`config.mk`:
```
export PLATFORM = ihp-sg13g2
export DESIGN_NAME = prio_enc_scan
export DESIGN_NICKNAME = d
export VERILOG_FILES = /design/src/rtl/prio_enc_pkg.sv /design/src/rtl/seg_scan.sv /design/src/rtl/prio_enc_scan.sv
export SDC_FILE = /design/constraint.sdc
export NUM_CORES = 1
export LEC_CHECK = 0
export ABC_CLOCK_PERIOD_IN_PS = 3200
export BUFFER_PORTS_ARGS = -buffer_cell sg13g2_buf_2
export CORE_ASPECT_RATIO = 0.75
export CORE_MARGIN = 25
export CORE_UTILIZATION = 60
export CTS_CLUSTER_SIZE = 7
export DETAILED_ROUTE_END_ITERATION = 7
export PLACE_DENSITY = 0.88
export SLEW_MARGIN = 30
export SYNTH_ARGS = -nofsm -noshare
export SYNTH_HDL_FRONTEND = slang
export SYNTH_SLANG_ARGS = --single-unit
export TNS_END_PERCENT = 5
```
`constraint.sdc`:
```
create_clock -name clk -period 3.2 [get_ports clk]
set_clock_uncertainty 0.1 [all_clocks]
set_input_delay 0.32 -clock clk [delete_from_list [all_inputs] [get_ports clk]]
set_output_delay 0.32 -clock clk [all_outputs]
set_load 0.01 [all_outputs]
```
`src/rtl/prio_enc_pkg.sv`:
```
// Shared constants and helpers for the priority-encoder display path:
// segment glyph table, priority index and binary-to-BCD conversion.
package prio_enc_pkg;

  localparam logic [6:0] SEG_BLANK = 7'b1111111;

  // Active-low {g,f,e,d,c,b,a} glyphs for the numerals 0..9
  localparam logic [6:0] GLYPH [0:9] = '{
    7'b1000000, 7'b1111001, 7'b0100100, 7'b0110000, 7'b0011001,
    7'b0010010, 7'b0000010, 7'b1111000, 7'b0000000, 7'b0010000
  };

  localparam int BCD_MAX = 16;

  function automatic logic [5:0] prio_idx(input logic [63:0] v);
    logic [5:0] idx;
    idx = '0;
    for (int i = 0; i < 64; i++) begin
      if (v[i]) idx = 6'(i);
    end
    return idx;
  endfunction

  function automatic logic [6:0] glyph(input logic [3:0] nib);
    return (nib < 4'd10) ? GLYPH[nib] : SEG_BLANK;
  endfunction

  // Double-dabble; only the lowest ndig nibbles are corrected
  function automatic logic [4*BCD_MAX-1:0] bin2bcd(input logic [5:0] bin, input int ndig);
    logic [4*BCD_MAX-1:0] bcd;
    bcd = '0;
    for (int i = 5; i >= 0; i--) begin
      for (int d = 0; d < BCD_MAX; d++) begin
        if (d < ndig && bcd[4*d +: 4] >= 4'd5) bcd[4*d +: 4] = bcd[4*d +: 4] + 4'd3;
      end
      bcd = {bcd[4*BCD_MAX-2:0], bin[i]};
    end
    return bcd;
  endfunction

endpackage

```
`src/rtl/seg_scan.sv`:
```
// Time-multiplexed active-low 7-segment scanner with leading-zero blanking;
// an and seg are registered together from the same digit index.
module seg_scan
  import prio_enc_pkg::*;
#(
  parameter int DIGITS   = 2,
  parameter int SCAN_DIV = 1000
) (
  input  logic                clk,
  input  logic                rst,
  input  logic [4*DIGITS-1:0] bcd,
  input  logic                blank,
  output logic [DIGITS-1:0]   an,
  output logic [6:0]          seg
);

  localparam int IW = (DIGITS > 1) ? $clog2(DIGITS) : 1;
  localparam int SW = $clog2(SCAN_DIV);

  logic [SW-1:0] r_cnt;
  logic [IW-1:0] r_idx;
  logic [3:0]    w_nib;
  logic          w_dblank;

  always_comb begin
    logic zeros;
    zeros    = 1'b1;
    w_nib    = 4'd0;
    w_dblank = 1'b0;
    for (int d = DIGITS - 1; d >= 0; d--) begin
      zeros = zeros && (bcd[4*d +: 4] == 4'd0);
      if (int'(r_idx) == d) begin
        w_nib    = bcd[4*d +: 4];
        w_dblank = zeros && (d != 0);
      end
    end
  end

  always_ff @(posedge clk) begin
    if (rst) begin
      r_cnt <= '0;
      r_idx <= '0;
      an    <= ~DIGITS'(1);
      seg   <= SEG_BLANK;
    end else begin
      if (r_cnt == SW'(SCAN_DIV - 1)) begin
        r_cnt <= '0;
        r_idx <= (int'(r_idx) == DIGITS - 1) ? '0 : r_idx + 1'b1;
      end else begin
        r_cnt <= r_cnt + 1'b1;
      end
      an  <= ~(DIGITS'(1) << r_idx);
      seg <= (blank || w_dblank) ? SEG_BLANK : glyph(w_nib);
    end
  end

endmodule

```
`src/rtl/prio_enc_scan.sv`:
```
// Registered priority encoder feeding a multiplexed decimal display.
// Define PRIO_ENC_HOLD_EN to hold the last non-zero code when the input idles.
module prio_enc_scan
  import prio_enc_pkg::*;
#(
  parameter  int WIDTH    = 8,
  parameter  int DIGITS   = 2,
  parameter  int SCAN_DIV = 1000,
  localparam int CW       = $clog2(WIDTH)
) (
  input  logic              clk,
  input  logic              rst,
  input  logic [WIDTH-1:0]  sw,
  input  logic              enable,
  output logic              indicator,
  output logic [CW-1:0]     code,
  output logic              chg,
  output logic [6:0]        seg,
  output logic [DIGITS-1:0] an
);

  logic [WIDTH-1:0]    r_sw_p0, r_sw_p1;
  logic                r_en_p0, r_en_p1;
  logic [CW-1:0]       r_code_p2;
  logic                r_ind_p2, r_chg_p2;
  logic [WIDTH-1:0]    w_gated;
  logic                w_any;
  logic [CW-1:0]       w_code_nxt;
  logic [4*DIGITS-1:0] w_bcd;
  logic                w_blank;

  // p0/p1: two-flop synchroniser
  always_ff @(posedge clk) begin
    if (rst) begin
      r_sw_p0 <= '0;
      r_en_p0 <= 1'b0;
      r_sw_p1 <= '0;
      r_en_p1 <= 1'b0;
    end else begin
      r_sw_p0 <= sw;
      r_en_p0 <= enable;
      r_sw_p1 <= r_sw_p0;
      r_en_p1 <= r_en_p0;
    end
  end

  assign w_gated = r_sw_p1 & {WIDTH{r_en_p1}};
  assign w_any   = |w_gated;

`ifdef PRIO_ENC_HOLD_EN
  logic r_held_p2;
  assign w_code_nxt = w_any ? CW'(prio_idx(64'(w_gated))) : r_code_p2;
  assign w_blank    = ~r_held_p2;

  always_ff @(posedge clk) begin
    if (rst)        r_held_p2 <= 1'b0;
    else if (w_any) r_held_p2 <= 1'b1;
  end
`else
  assign w_code_nxt = CW'(prio_idx(64'(w_gated)));
  assign w_blank    = ~r_ind_p2;
`endif

  // p2: encode and change detect
  always_ff @(posedge clk) begin
    if (rst) begin
      r_code_p2 <= '0;
      r_ind_p2  <= 1'b0;
      r_chg_p2  <= 1'b0;
    end else begin
      r_code_p2 <= w_code_nxt;
      r_ind_p2  <= w_any;
      r_chg_p2  <= (w_code_nxt != r_code_p2) || (w_any != r_ind_p2);
    end
  end

  assign code      = r_code_p2;
  assign indicator = r_ind_p2;
  assign chg       = r_chg_p2;

  assign w_bcd = (4*DIGITS)'(bin2bcd(6'(r_code_p2), DIGITS));

  seg_scan #(
    .DIGITS   (DIGITS),
    .SCAN_DIV (SCAN_DIV)
  ) u_seg_scan (
    .clk   (clk),
    .rst   (rst),
    .bcd   (w_bcd),
    .blank (w_blank),
    .an    (an),
    .seg   (seg)
  );

endmodule

```
======== Word level (Yosys, flattened, before mapping) ========
Memories as Yosys holds them, arrays and structs flattened. A register that Yosys moved wholly into a read port is not among the register bits.
Index checks and enable logic that the tools add are counted.
Widths: inputs -> output; s select.
word-level totals
  logic and storage cells ................. 38
  flip-flop bits (word level) ............. 36
  input port bits ......................... 11
  bits in read-only memories .............. 112
  memories kept ........................... 1
operators by class
  add/subtract/negate cells ............... 2
  equal/unequal tests ..................... 3
  reduce and logical (&&, ||, !) cells .... 5
  shifts and indexed selects .............. 1
  order comparisons ....................... 1
  muxes and demuxes ....................... 10
  bitwise operators ....................... 5
memory list
  name              words  bits a word  rd ports  clocked after memory_dff  write ports  RTL line            RTL
  (name not given)  16     7            1         1                         0            prio_enc_pkg.sv:25  return (nib < 4'd10) ? GLYPH[nib] : SEG_BLANK;
operator list
  kind                   number
  $mux 3                 7
  $add 10x1->10 const B  1
  $eq 10x10->1 const B   1
  $and 8x8->8            1
  $reduce_or 8->1        1
  $not 4->5              1
  $lt 4x4->1 const B     1
  $mux 1                 3
  $ne 3x3->1             1
  $reduce_or 3->1        1
  $logic_or 1x1->1       2
  $not 1->1              2
  $not 2->2              1
  $reduce_or 2->1        1
  $shl 1x1->2 const A    1
  $add 1x1->1 const B    1
  $ne 1x1->1             1

======== Longest topological paths before layout ========
Gate-level depths: netlist (run 1).
  word-level depth ........................ 10
  depth in mapped cells ................... 6

======== Cells and area by module ========
From an unflattened synthesis (run 1), not the netlist that was laid out.
second synthesis, totals
  cells, all modules ...................... 197
  area, all modules ....................... 3,605.2 um^2
by module, submodules not included
  module         times used  seq. area each (um^2)  cells each  area an instance (um^2)
  seg_scan       1           979.8                  115         1,926.9
  prio_enc_scan  1           1,126.7                82          1,678.3

======== Least setup slack after synthesis (run 1) ========
Ideal clock, no wire load.
  path type ............................... reg-to-reg
  start ................................... reg u_seg_scan.r_cnt[0]
  end ..................................... reg u_seg_scan.r_cnt[8]
  cell stages (with the launch flop) ...... 6
  slack ................................... 2,156 ps
  arrival ................................. 824 ps
  setup time .............................. 120 ps
  path through ............................ dfrbpq_1 > and3_2 > and4_2 > nand3_1 > xor2_1 > nor2_2
on the way
  word-level cells in the longest chain between the ends .. 2
  elaborated cells between the ends (all ways) .. 3
  classes of those cells .................. add/sub: 1; eq/ne: 1; reduce/logical: 1
ends and longest elaborated chain
  element                                                RTL line        RTL
  from (decl)                                            seg_scan.sv:20  logic [SW-1:0] r_cnt;
  from (signal assigned)                                 seg_scan.sv:50  r_cnt <= r_cnt + 1'b1;
  branches (longest 2 deep; another with $add 10x1->10)  -
Several ways; the timed one is not identified.
A chain may end at the register's enable or synchronous reset.

======== Final worst setup path (run 1) ========
Ends and elaborated chain as after synthesis.

==> results of run 1 <==
## metal layers
layer | vias up | global-route usage, % | routed length (um)
Metal2 | 515 | 12.9 | 2650
Metal4 | 0 | 0.372 | 228
Metal3 | 39 | 6.49 | 1850
Metal1 | 649 | - | -
Metal5 | - | 0 | 0
## sequential cells by signal, summed over array words and instances (netlist names)
register	count
indicator	1
r_en_p0	1
u_seg_scan.r_cnt	10
chg	1
code	3
r_en_p1	1
u_seg_scan.an	2
r_sw_p1	8
u_seg_scan.r_idx	1
u_seg_scan.seg	7
r_sw_p0	8
## cells by family (layout without fill, tap and decap cells)
group / after synthesis / in the layout / share of synthesized area, %
buffers and inverters: 11 / 49 / 2.28
XOR/XNOR: 14 / 14 / 6.37
AO/OA/AOI/OAI: 11 / 11 / 3.13
AND/OR/NAND/NOR: 74 / 74 / 21.3
multiplexers: 1 / 1 / 0.569
other: 1 / 43 / 0.228
flip-flops: 43 / 43 / 66.1
## worst register-to-register path, stage by stage (launching register included)
cell      delay (ns)
dfrbpq_1        0.23
and3_2          0.20
and4_2          0.24
nand3_1         0.11
xor2_1          0.12
nor2_2          0.05
## metrics by stage
| stage | std cells | power (mW) | setup WS (ns) | hold slack, ns |
|---|---|---|---|---|
| final | 235 | 0.997 | 2.04 | 0.142 |
| after global routing | 235 | 1.03 | 1.97 | 0.123 |
| after CTS | 235 | 1.00 | 2.04 | 0.131 |
| after detailed placement | 221 | 0.781 | 2.05 | 0.151 |
| after global placement | 221 | 0.779 | 2.08 | 0.148 |
| after floorplan | 197 | 0.769 | 2.16 | 0.146 |
## power groups by stage
stage | clock, mW | combinational (mW) | sequential, mW
3_3_place_gp | 0 | 0.0369 | 0.742
3_5_place_dp | 0 | 0.0386 | 0.743
6_report | 0.222 | 0.0403 | 0.735
5_1_grt | 0.247 | 0.0454 | 0.735
4_1_cts | 0.229 | 0.0393 | 0.734
2_1_floorplan | 0 | 0.0277 | 0.742
## final cells by class
cell class,instances,area (sq um),area share [%]
multi-input combinational,100,1000,25.9
timing repair buffer,30,261,6.76
inverter,5,27.2,0.704
clock buffer,9,131,3.38
sequential,43,2110,54.5
clock inverter,5,27.2,0.704
tie,43,312,8.07
## cells in the mapped netlist
cell,n,area share [%]
dfrbpq_1,43,66
nor2b_1,22,6.3
nor2_1,15,3.4
nand2_1,8,1.8
xnor2_1,8,3.6
o21ai_1,7,2.0
nand3_1,6,1.7
xor2_1,6,2.7
buf_1,5,1.1
inv_1,5,0.85
nand2b_1,5,1.4
a21oi_1,4,1.1
or2_1,4,1.1
nor4_1,2,0.68
or3_1,2,0.80
or4_1,2,0.91
and2_1,1,0.28
and3_2,1,0.40
and4_1,1,0.46
and4_2,1,0.51
buf_2,1,0.28
mux2_1,1,0.57
nand3b_1,1,0.40
nor2_2,1,0.34
nor3_1,1,0.28
nor3_2,1,0.51
tiehi,1,0.23
## final timing paths
kind	from	cells past startpoint	to
worst max-delay path	u_seg_scan.r_cnt[0]	5	u_seg_scan.r_cnt[8]
worst min-delay path	rst	2	u_seg_scan.r_cnt[4]
worst max register to register	u_seg_scan.r_cnt[0]	5	u_seg_scan.r_cnt[8]
worst min register to register	r_sw_p0[0]	1	r_sw_p1[0]
==> results.toml, run 1 <==
[cells_and_area]
nets = 243
synthToLayoutAreaGrowth_pct = 21.3
utilization_pct = 76.5
antenna-diode-count = 0
layout_common_cells = "dfrbpq_1, tiehi, buf_2, nor2b_1, nor2_1"
fillers = 205
drive_gt1_share_pct = 15.7
final_area_sq_um = 3870

[critical_path]
critPathBufInv = 0
path_cells = "and3_2 -> and4_2 -> nand3_1 -> xor2_1 -> nor2_2"
arrival_ns = 1.16
end_kind = "register"
worstSetupStartpointType = "register"
rrSetupSlack_ns = 2.04
setup.worst_path.class = "reg -> reg"
max_stage_delay_ns = 0.24
critPathMaxFanout = 5
cp_top_family = "simple AND/OR/NAND/NOR gates"
cp_slowest_cell = "and4_2"
crit_required_ns = 3.21

[timing]
min_period_ns = 1.16
finalSetupViolCount = 0
finalHoldViolCount = 0
slew_headroom_pct = 91.0
drv_fanout = 0
grt_setup_unrepaired = "false"
max_freq_ghz = 0.864
drv_slew = 0
worst_pin_slew_ns = 0.226
tns_ns = 0
min_period_over_period_pct = 36.2

[synthesis]
synth_area_sq_um = 3190
ys_seq_area_share_pct = 66.1
yosys_warnings = 1
yosys_register_bits = 43
syn_inst = 155
synthDistinctLibCells = 27
syn_avg_cell_area_sq_um = 20.6

[route]
first_iter_violations = 89
vias = 1203
routedWlPerCell_um = 20.1
vias_per_cell = 5.12
wl_um = 4730
drtAntennaViolNets = 0
drtPass1Iterations = 4
drc = 0

[global_route]
grt_pass1_wl_um = 7620
grt_max_degree = 9
grt_antenna_before_repair = 0
grt_pass1_vias = 1209
grt_usage_pct = 4.73
gr-total-overflow = 0

[clock_network]
cts_tree = "done"
htree_levels = 3
clockBufferDepth = 2
clock_latency_ns = 0.22
clkTransAtPathRegs_ns = 0.04
cts_setup_buffers = 0
cts.sink_count = 43
cts_made_buffers = 9
root_buffer = "buf_4"
cts.repair.resized = 0
ctsHoldBuffers = 0

[power_and_ir_drop]
p_leak_nw = 95.1
comb_power_share_pct = 4.0
p_per_area_nw_per_um2 = 258
power_frac_seq_pct = 73.7
clockPowerShare_pct = 22.2
ir_drop_mv = 3.37
switching_power_mw = 0.141
p_int_mw = 0.855
p_sw_share_pct = 14.2

[placed_design]
io_buffers = 24
dpl.hpwl_um = 3530
gp_congestion = 0.516
dpl_cell_area_sq_um = 3710

[die]
rows = 16
die_x_um = 134
start_util_pct = 63.1
tapCellCount = 0
coreArea_sq_um = 5050
ios = 25
die_h_um = 113
die-area_sq_um = 15200

[worst_hold_path]
hold_path.class = "in -> reg"

[outcome]
status = "completed"

[job]
max_cap_viol_count = 0
(Power assumes the default switching activity.)
==> run 2, diff against run 1 <==
Settings changed: ABC_AREA set to 1, ABC_CLOCK_PERIOD_IN_PS 3200 to 1100, CORE_UTILIZATION 60 to 55, PLACE_DENSITY 0.88 to 0.82.
Clock period 3.2 ns to 1.1 ns, I/O delays scaled along.
==> results.toml, run 2 <==
[route]
first_iter_violations = 40
drc = 0
route.metal3.wl_um = 1710
wl_metal4_um = 91
drtAntennaViolNets = 0
routedWlPerCell_um = 16.1
vias = 1206
wl_um = 4380
vias_per_cell = 4.43
wl_metal2_um = 2580
drtPass1Iterations = 4

[critical_path]
max_stage_delay_ns = 0.20
crit_required_ns = 1.11
critPathMaxFanout = 4
cp_top_family = "simple AND/OR/NAND/NOR gates"
worstSetupStartpointType = "register"
end_kind = "register"
setup.worst_path.class = "reg -> reg"
critPathBufInv = 0
cp_slowest_cell = "dfrbpq_2"
arrival_ns = 1.07
path_cells = "nand2_2 -> nor2b_2 -> nand2_2 -> nor2b_2 -> nand2b_2 -> nor2_2 -> and2_2 -> nand2_2 -> nand2_2 -> nor2_2"
cp_common_cell = "nand2_2"

[timing]
max_freq_ghz = 0.944
finalHoldViolCount = 0
slew_headroom_pct = 92.7
worst_pin_slew_ns = 0.184
finalSetupViolCount = 0
grt_setup_unrepaired = "true"
min_period_ns = 1.06
min_period_over_period_pct = 96.3
drv_fanout = 0
drv_slew = 0

[die]
die_h_um = 116
start_util_pct = 56.9
ios = 25
die_x_um = 138
coreArea_sq_um = 5610
rows = 17
tapCellCount = 0
die-area_sq_um = 16000

[clock_network]
htree_levels = 3
clkTransAtPathRegs_ns = 0.04
cts_made_buffers = 9
cts_tree = "done"
clockBufferDepth = 2
clock_latency_ns = 0.22
root_buffer = "buf_4"
cts.sink_count = 43

[synthesis]
synth_compound_gate_area_share_pct = 2.90
synth.top_cell.area_share_pct = 66.0
synth_top_flop_cell = "dfrbpq_1"
ys_seq_area_share_pct = 66.0
synth_common_cells = "dfrbpq_1, nand2_1, inv_1, nor2_1, nor2b_1"
synth_xor_area_share_pct = 1.36
syn_inst = 176
yosys_register_bits = 43
synth_comb_area_leader = "simple AND/OR/NAND/NOR gates"
yosys.cell_count.top_type = "dfrbpq_1"
yosys.area.top_type = "dfrbpq_1"
synthDistinctLibCells = 22
synth_area_leaders = "dfrbpq_1, nand2_1, nor2b_1, nor2_1, inv_1"
syn_avg_cell_area_sq_um = 18.1
yosys_warnings = 1
synth_area_sq_um = 3190
synth_mux_area_share_pct = 0
synth-simple-area-share_pct = 25.2

[power_and_ir_drop]
p_leak_nw = 118
p_per_area_nw_per_um2 = 712
finalPower_mw = 2.91
ir_drop_mv = 11.5

[placed_design]
gp_congestion = 0.477
dpl_cell_area_sq_um = 3740
io_buffers = 24
dpl.hpwl_um = 3270

[global_route]
grt_usage_pct = 4.12
grt_pass1_wl_um = 7370
grt_antenna_before_repair = 0
gr-total-overflow = 0
grt_max_degree = 9
grt_pass1_vias = 1252

[outcome]
status = "completed"

[cells_and_area]
largest_reg_flops = 10
nets = 280
antenna-diode-count = 0
layout.cells.most_common = "tiehi"
layout_common_cells = "tiehi, dfrbpq_1, nand2_1, inv_1, buf_2"
synthToLayoutAreaGrowth_pct = 28.2
drive_gt1_share_pct = 18.4
max_flop_register = "u_seg_scan.r_cnt"
reg_top3 = "u_seg_scan.r_cnt: 10 flops, r_sw_p0: 8 flops, r_sw_p1: 8 flops"
final_area_sq_um = 4090

[job]
max_cap_viol_count = 0

[worst_hold_path]
hold_path.class = "reg -> reg"
[run 2: layout make-up]
cell class / count / area (sq um)
fill: 253 / 1520
clock buffer: 9 / 131
tie: 43 / 312
clock inverter: 5 / 27.2
inverter: 21 / 114
timing repair buffer: 43 / 450
sequential: 43 / 2110
multi-input combinational: 108 / 947
[run 2: power by group]
part	internal [mW]	total, mW	switching [mW]
clock	0.314	0.644	0.331
combinational	0.0679	0.134	0.0661
sequential	2.12	2.13	0.0119
[run 2: worst reg2reg max path, stage by stage, from the launching register on]
cell	delay (ns)
dfrbpq_2	0.20
nand2_2	0.06
nor2b_2	0.09
nand2_2	0.06
nor2b_2	0.07
nand2b_2	0.06
nor2_2	0.08
and2_2	0.13
nand2_2	0.05
nand2_2	0.03
nor2_2	0.02
[run 2: logic make-up after synthesis]
family,Yosys count
AOI/OAI and AO/OA,10
xor gates and xnor gates,3
buffers and inverters,24
and+or+nand+nor,95
DFF,43
other,1
[run 2: worst paths after layout]
path	end	cells past startpoint	slack, ns	start
max	u_seg_scan.r_cnt[9]	10	0.04	u_seg_scan.r_cnt[1]
min	r_sw_p1[0]	1	0.16	r_sw_p0[0]
max reg2reg	u_seg_scan.r_cnt[9]	10	0.04	u_seg_scan.r_cnt[1]
min reg2reg	r_sw_p1[0]	1	0.16	r_sw_p0[0]
[run 2: repair_timing]
| action | CTS | global route |
|---|---|---|
| hold buffers | 10 | 0 |
| setup endpoints to repair | 0 | 9 |
| endpoints found under the hold margin | 11 | 0 |
| resized for setup | 0 | 5 |
| setup buffers | 0 | 3 |
[run 2: routing by layer]
layer / track usage (%) / part of all wire, % / vias up
Metal1: - / - / 724
Metal2: 11.1 / 59 / 464
Metal3: 5.97 / 39 / 18
Metal4: 0 / 2.1 / 0
Metal5: 0 / 0 / -
[run 2: metrics by stage]
stage | TNS, ns | hold slack, ns | setup slack (ns) | utilization (%) | cells
after global routing | -0.0772 | 0.173 | -0.0391 | 72.9 | 272
after detailed placement | 0 | 0.150 | 0.0401 | 66.5 | 245
after floorplan | 0 | 0.100 | 0.0793 | - | 218
after CTS | 0 | 0.161 | 0.0196 | 72.3 | 269
after global placement | 0 | 0.148 | 0.0780 | 66.5 | 245
final | 0 | 0.161 | 0.0403 | 72.9 | 272
==> run 3, diff against run 2 <==
Settings changed: ABC_CLOCK_PERIOD_IN_PS 1100 to unset, CORE_UTILIZATION 55 to 40, PLACE_DENSITY 0.82 to 0.63.
==> results.toml, run 3 (synthesis results as in run 2) <==
[clock_network]
clockBufferDepth = 2
cts_tree = "done"
clock_latency_ns = 0.22
cts_made_buffers = 9
root_buffer = "buf_4"
clkTransAtPathRegs_ns = 0.04
htree_levels = 3
cts.sink_count = 43

[critical_path]
rrSetupSlack_ns = 0.04
critPathMaxFanout = 4
crit_required_ns = 1.11
setup.worst_path.class = "reg -> reg"
end_kind = "register"
arrival_ns = 1.07
reg2reg_depth = 10
reg2reg_to = "u_seg_scan.r_cnt[9]"
worstSetupStartpointType = "register"
crit-reg2reg-launch = "u_seg_scan.r_cnt[0]"

[die]
die-area_sq_um = 19500
coreArea_sq_um = 7730
start_util_pct = 41.3
ios = 25
rows = 20
die_h_um = 127
tapCellCount = 0
die_x_um = 153

[route]
wl_um = 4150
first_iter_violations = 44
drtPass1Iterations = 3
vias_per_cell = 4.41
vias = 1196
drc = 0
drtAntennaViolNets = 0
route.metal3.wl_um = 1900
wl_metal4_um = 27
routedWlPerCell_um = 15.3
wl_metal2_um = 2220

[cells_and_area]
reg_top3 = "u_seg_scan.r_cnt: 10 flops, r_sw_p0: 8 flops, r_sw_p1: 8 flops"
layout.cells.most_common = "tiehi"
largest_reg_flops = 10
layout_common_cells = "tiehi, dfrbpq_1, nand2_1, inv_1, buf_2"
max_flop_register = "u_seg_scan.r_cnt"
antenna-diode-count = 0
drive_gt1_share_pct = 18.1
nets = 279
fillers = 435
synthToLayoutAreaGrowth_pct = 28.7

[timing]
drv_slew = 0
drv_fanout = 0
worst_pin_slew_ns = 0.212
grt_setup_unrepaired = "true"
finalSetupViolCount = 0
fin_ws_ns = 0.0407
max_freq_ghz = 0.944
min_period_over_period_pct = 96.3
whs_ns = 0.160
min_period_ns = 1.06
slew_headroom_pct = 91.6
finalHoldViolCount = 0

[worst_hold_path]
worstHoldStart = "r_sw_p0[6]"
holdPathStages = 1
hold_path.class = "reg -> reg"
hold_end = "r_sw_p1[6]"

[global_route]
grt_pass1_wl_um = 6680
grt_antenna_before_repair = 0
gr-total-overflow = 0
grt_pass1_vias = 1222
grt_max_degree = 9
grt_usage_pct = 3.18

[job]
max_cap_viol_count = 0

[placed_design]
dpl.hpwl_um = 3160
post-place-ws_ns = 0.0383
gp_congestion = 0.488
io_buffers = 24

[outcome]
status = "completed"

[power_and_ir_drop]
finalPower_mw = 2.91
p_per_area_nw_per_um2 = 708
p_leak_nw = 247
ir_drop_mv = 9.97
[run 3: changes by cell type in the layout (fill, tap and decap cells not counted)]
| cell | previous run | this run |
|---|---|---|
| buf_1 | 7 | 5 |
| buf_2 | 26 | 25 |
| buf_8 | 0 | 1 |
| dfrbpq_1 | 41 | 42 |
| dfrbpq_2 | 2 | 1 |
| dlygate4sd3_1 | 10 | 11 |
[run 3: stage by stage]
stage / instances / utilization [%] / instance area (sq um) / TNS, ns
final: 271 / 53.1 / 4110 / 0
after global placement: 245 / 48.5 / 3750 / 0
after global routing: 271 / 53.1 / 4110 / -0.0847
after detailed placement: 245 / 48.5 / 3750 / 0
after CTS: 270 / 52.9 / 4090 / 0
after floorplan: 218 / - / 3500 / 0
[run 3: power breakdown]
group / switching [mW] / internal [mW]
clock network: 0.323 / 0.314
registers: 0.0116 / 2.12
logic: 0.0637 / 0.0722
[run 3: critical path, cell delays in order, from the launching register on]
cell and delay [ns]:
dfrbpq_2 0.20, nand2_2 0.06, nor2b_2 0.09, nand2_2 0.06, nor2b_2 0.06, nand2b_2 0.06, nor2_2 0.08, and2_2 0.13
nand2_2 0.05, nand2_2 0.03, nor2_2 0.03
[run 3: timing repair]
action                                  4_1_cts  5_1_grt
hold buffers                                 11        0
hold endpoints to repair                     12        0
resized for setup                             0        4
setup buffers                                 0        1
endpoints found under the setup margin        0       15
[run 3: worst max path at each step]
stage	end	slack (ns)	from
after detailed placement	u_seg_scan.r_cnt[9]	0.04	u_seg_scan.r_cnt[0]
after CTS	u_seg_scan.seg[5]	0.02	rst
final	u_seg_scan.r_cnt[9]	0.04	u_seg_scan.r_cnt[0]
after global routing	u_seg_scan.r_cnt[8]	-0.03	u_seg_scan.r_cnt[5]
after floorplan	u_seg_scan.r_cnt[9]	0.08	u_seg_scan.r_cnt[0]
after global placement	u_seg_scan.r_cnt[9]	0.08	u_seg_scan.r_cnt[0]
[run 3: layout make-up]
type | instances | area [sq um] | share of cell area [%]
clock buffer | 9 | 131 | 3.18
multi-input combinational | 108 | 947 | 23.1
sequential | 43 | 2110 | 51.3
tie | 43 | 312 | 7.60
inverter | 21 | 114 | 2.78
timing repair buffer | 42 | 466 | 11.4
clock inverter | 5 | 27.2 | 0.663
[run 3: metal layers]
metal,track usage [%],vias to the layer above,part of all wire (%)
Metal1,-,723,-
Metal2,7.07,463,53
Metal3,5.80,10,46
Metal4,0,0,0.65
Metal5,0,-,0
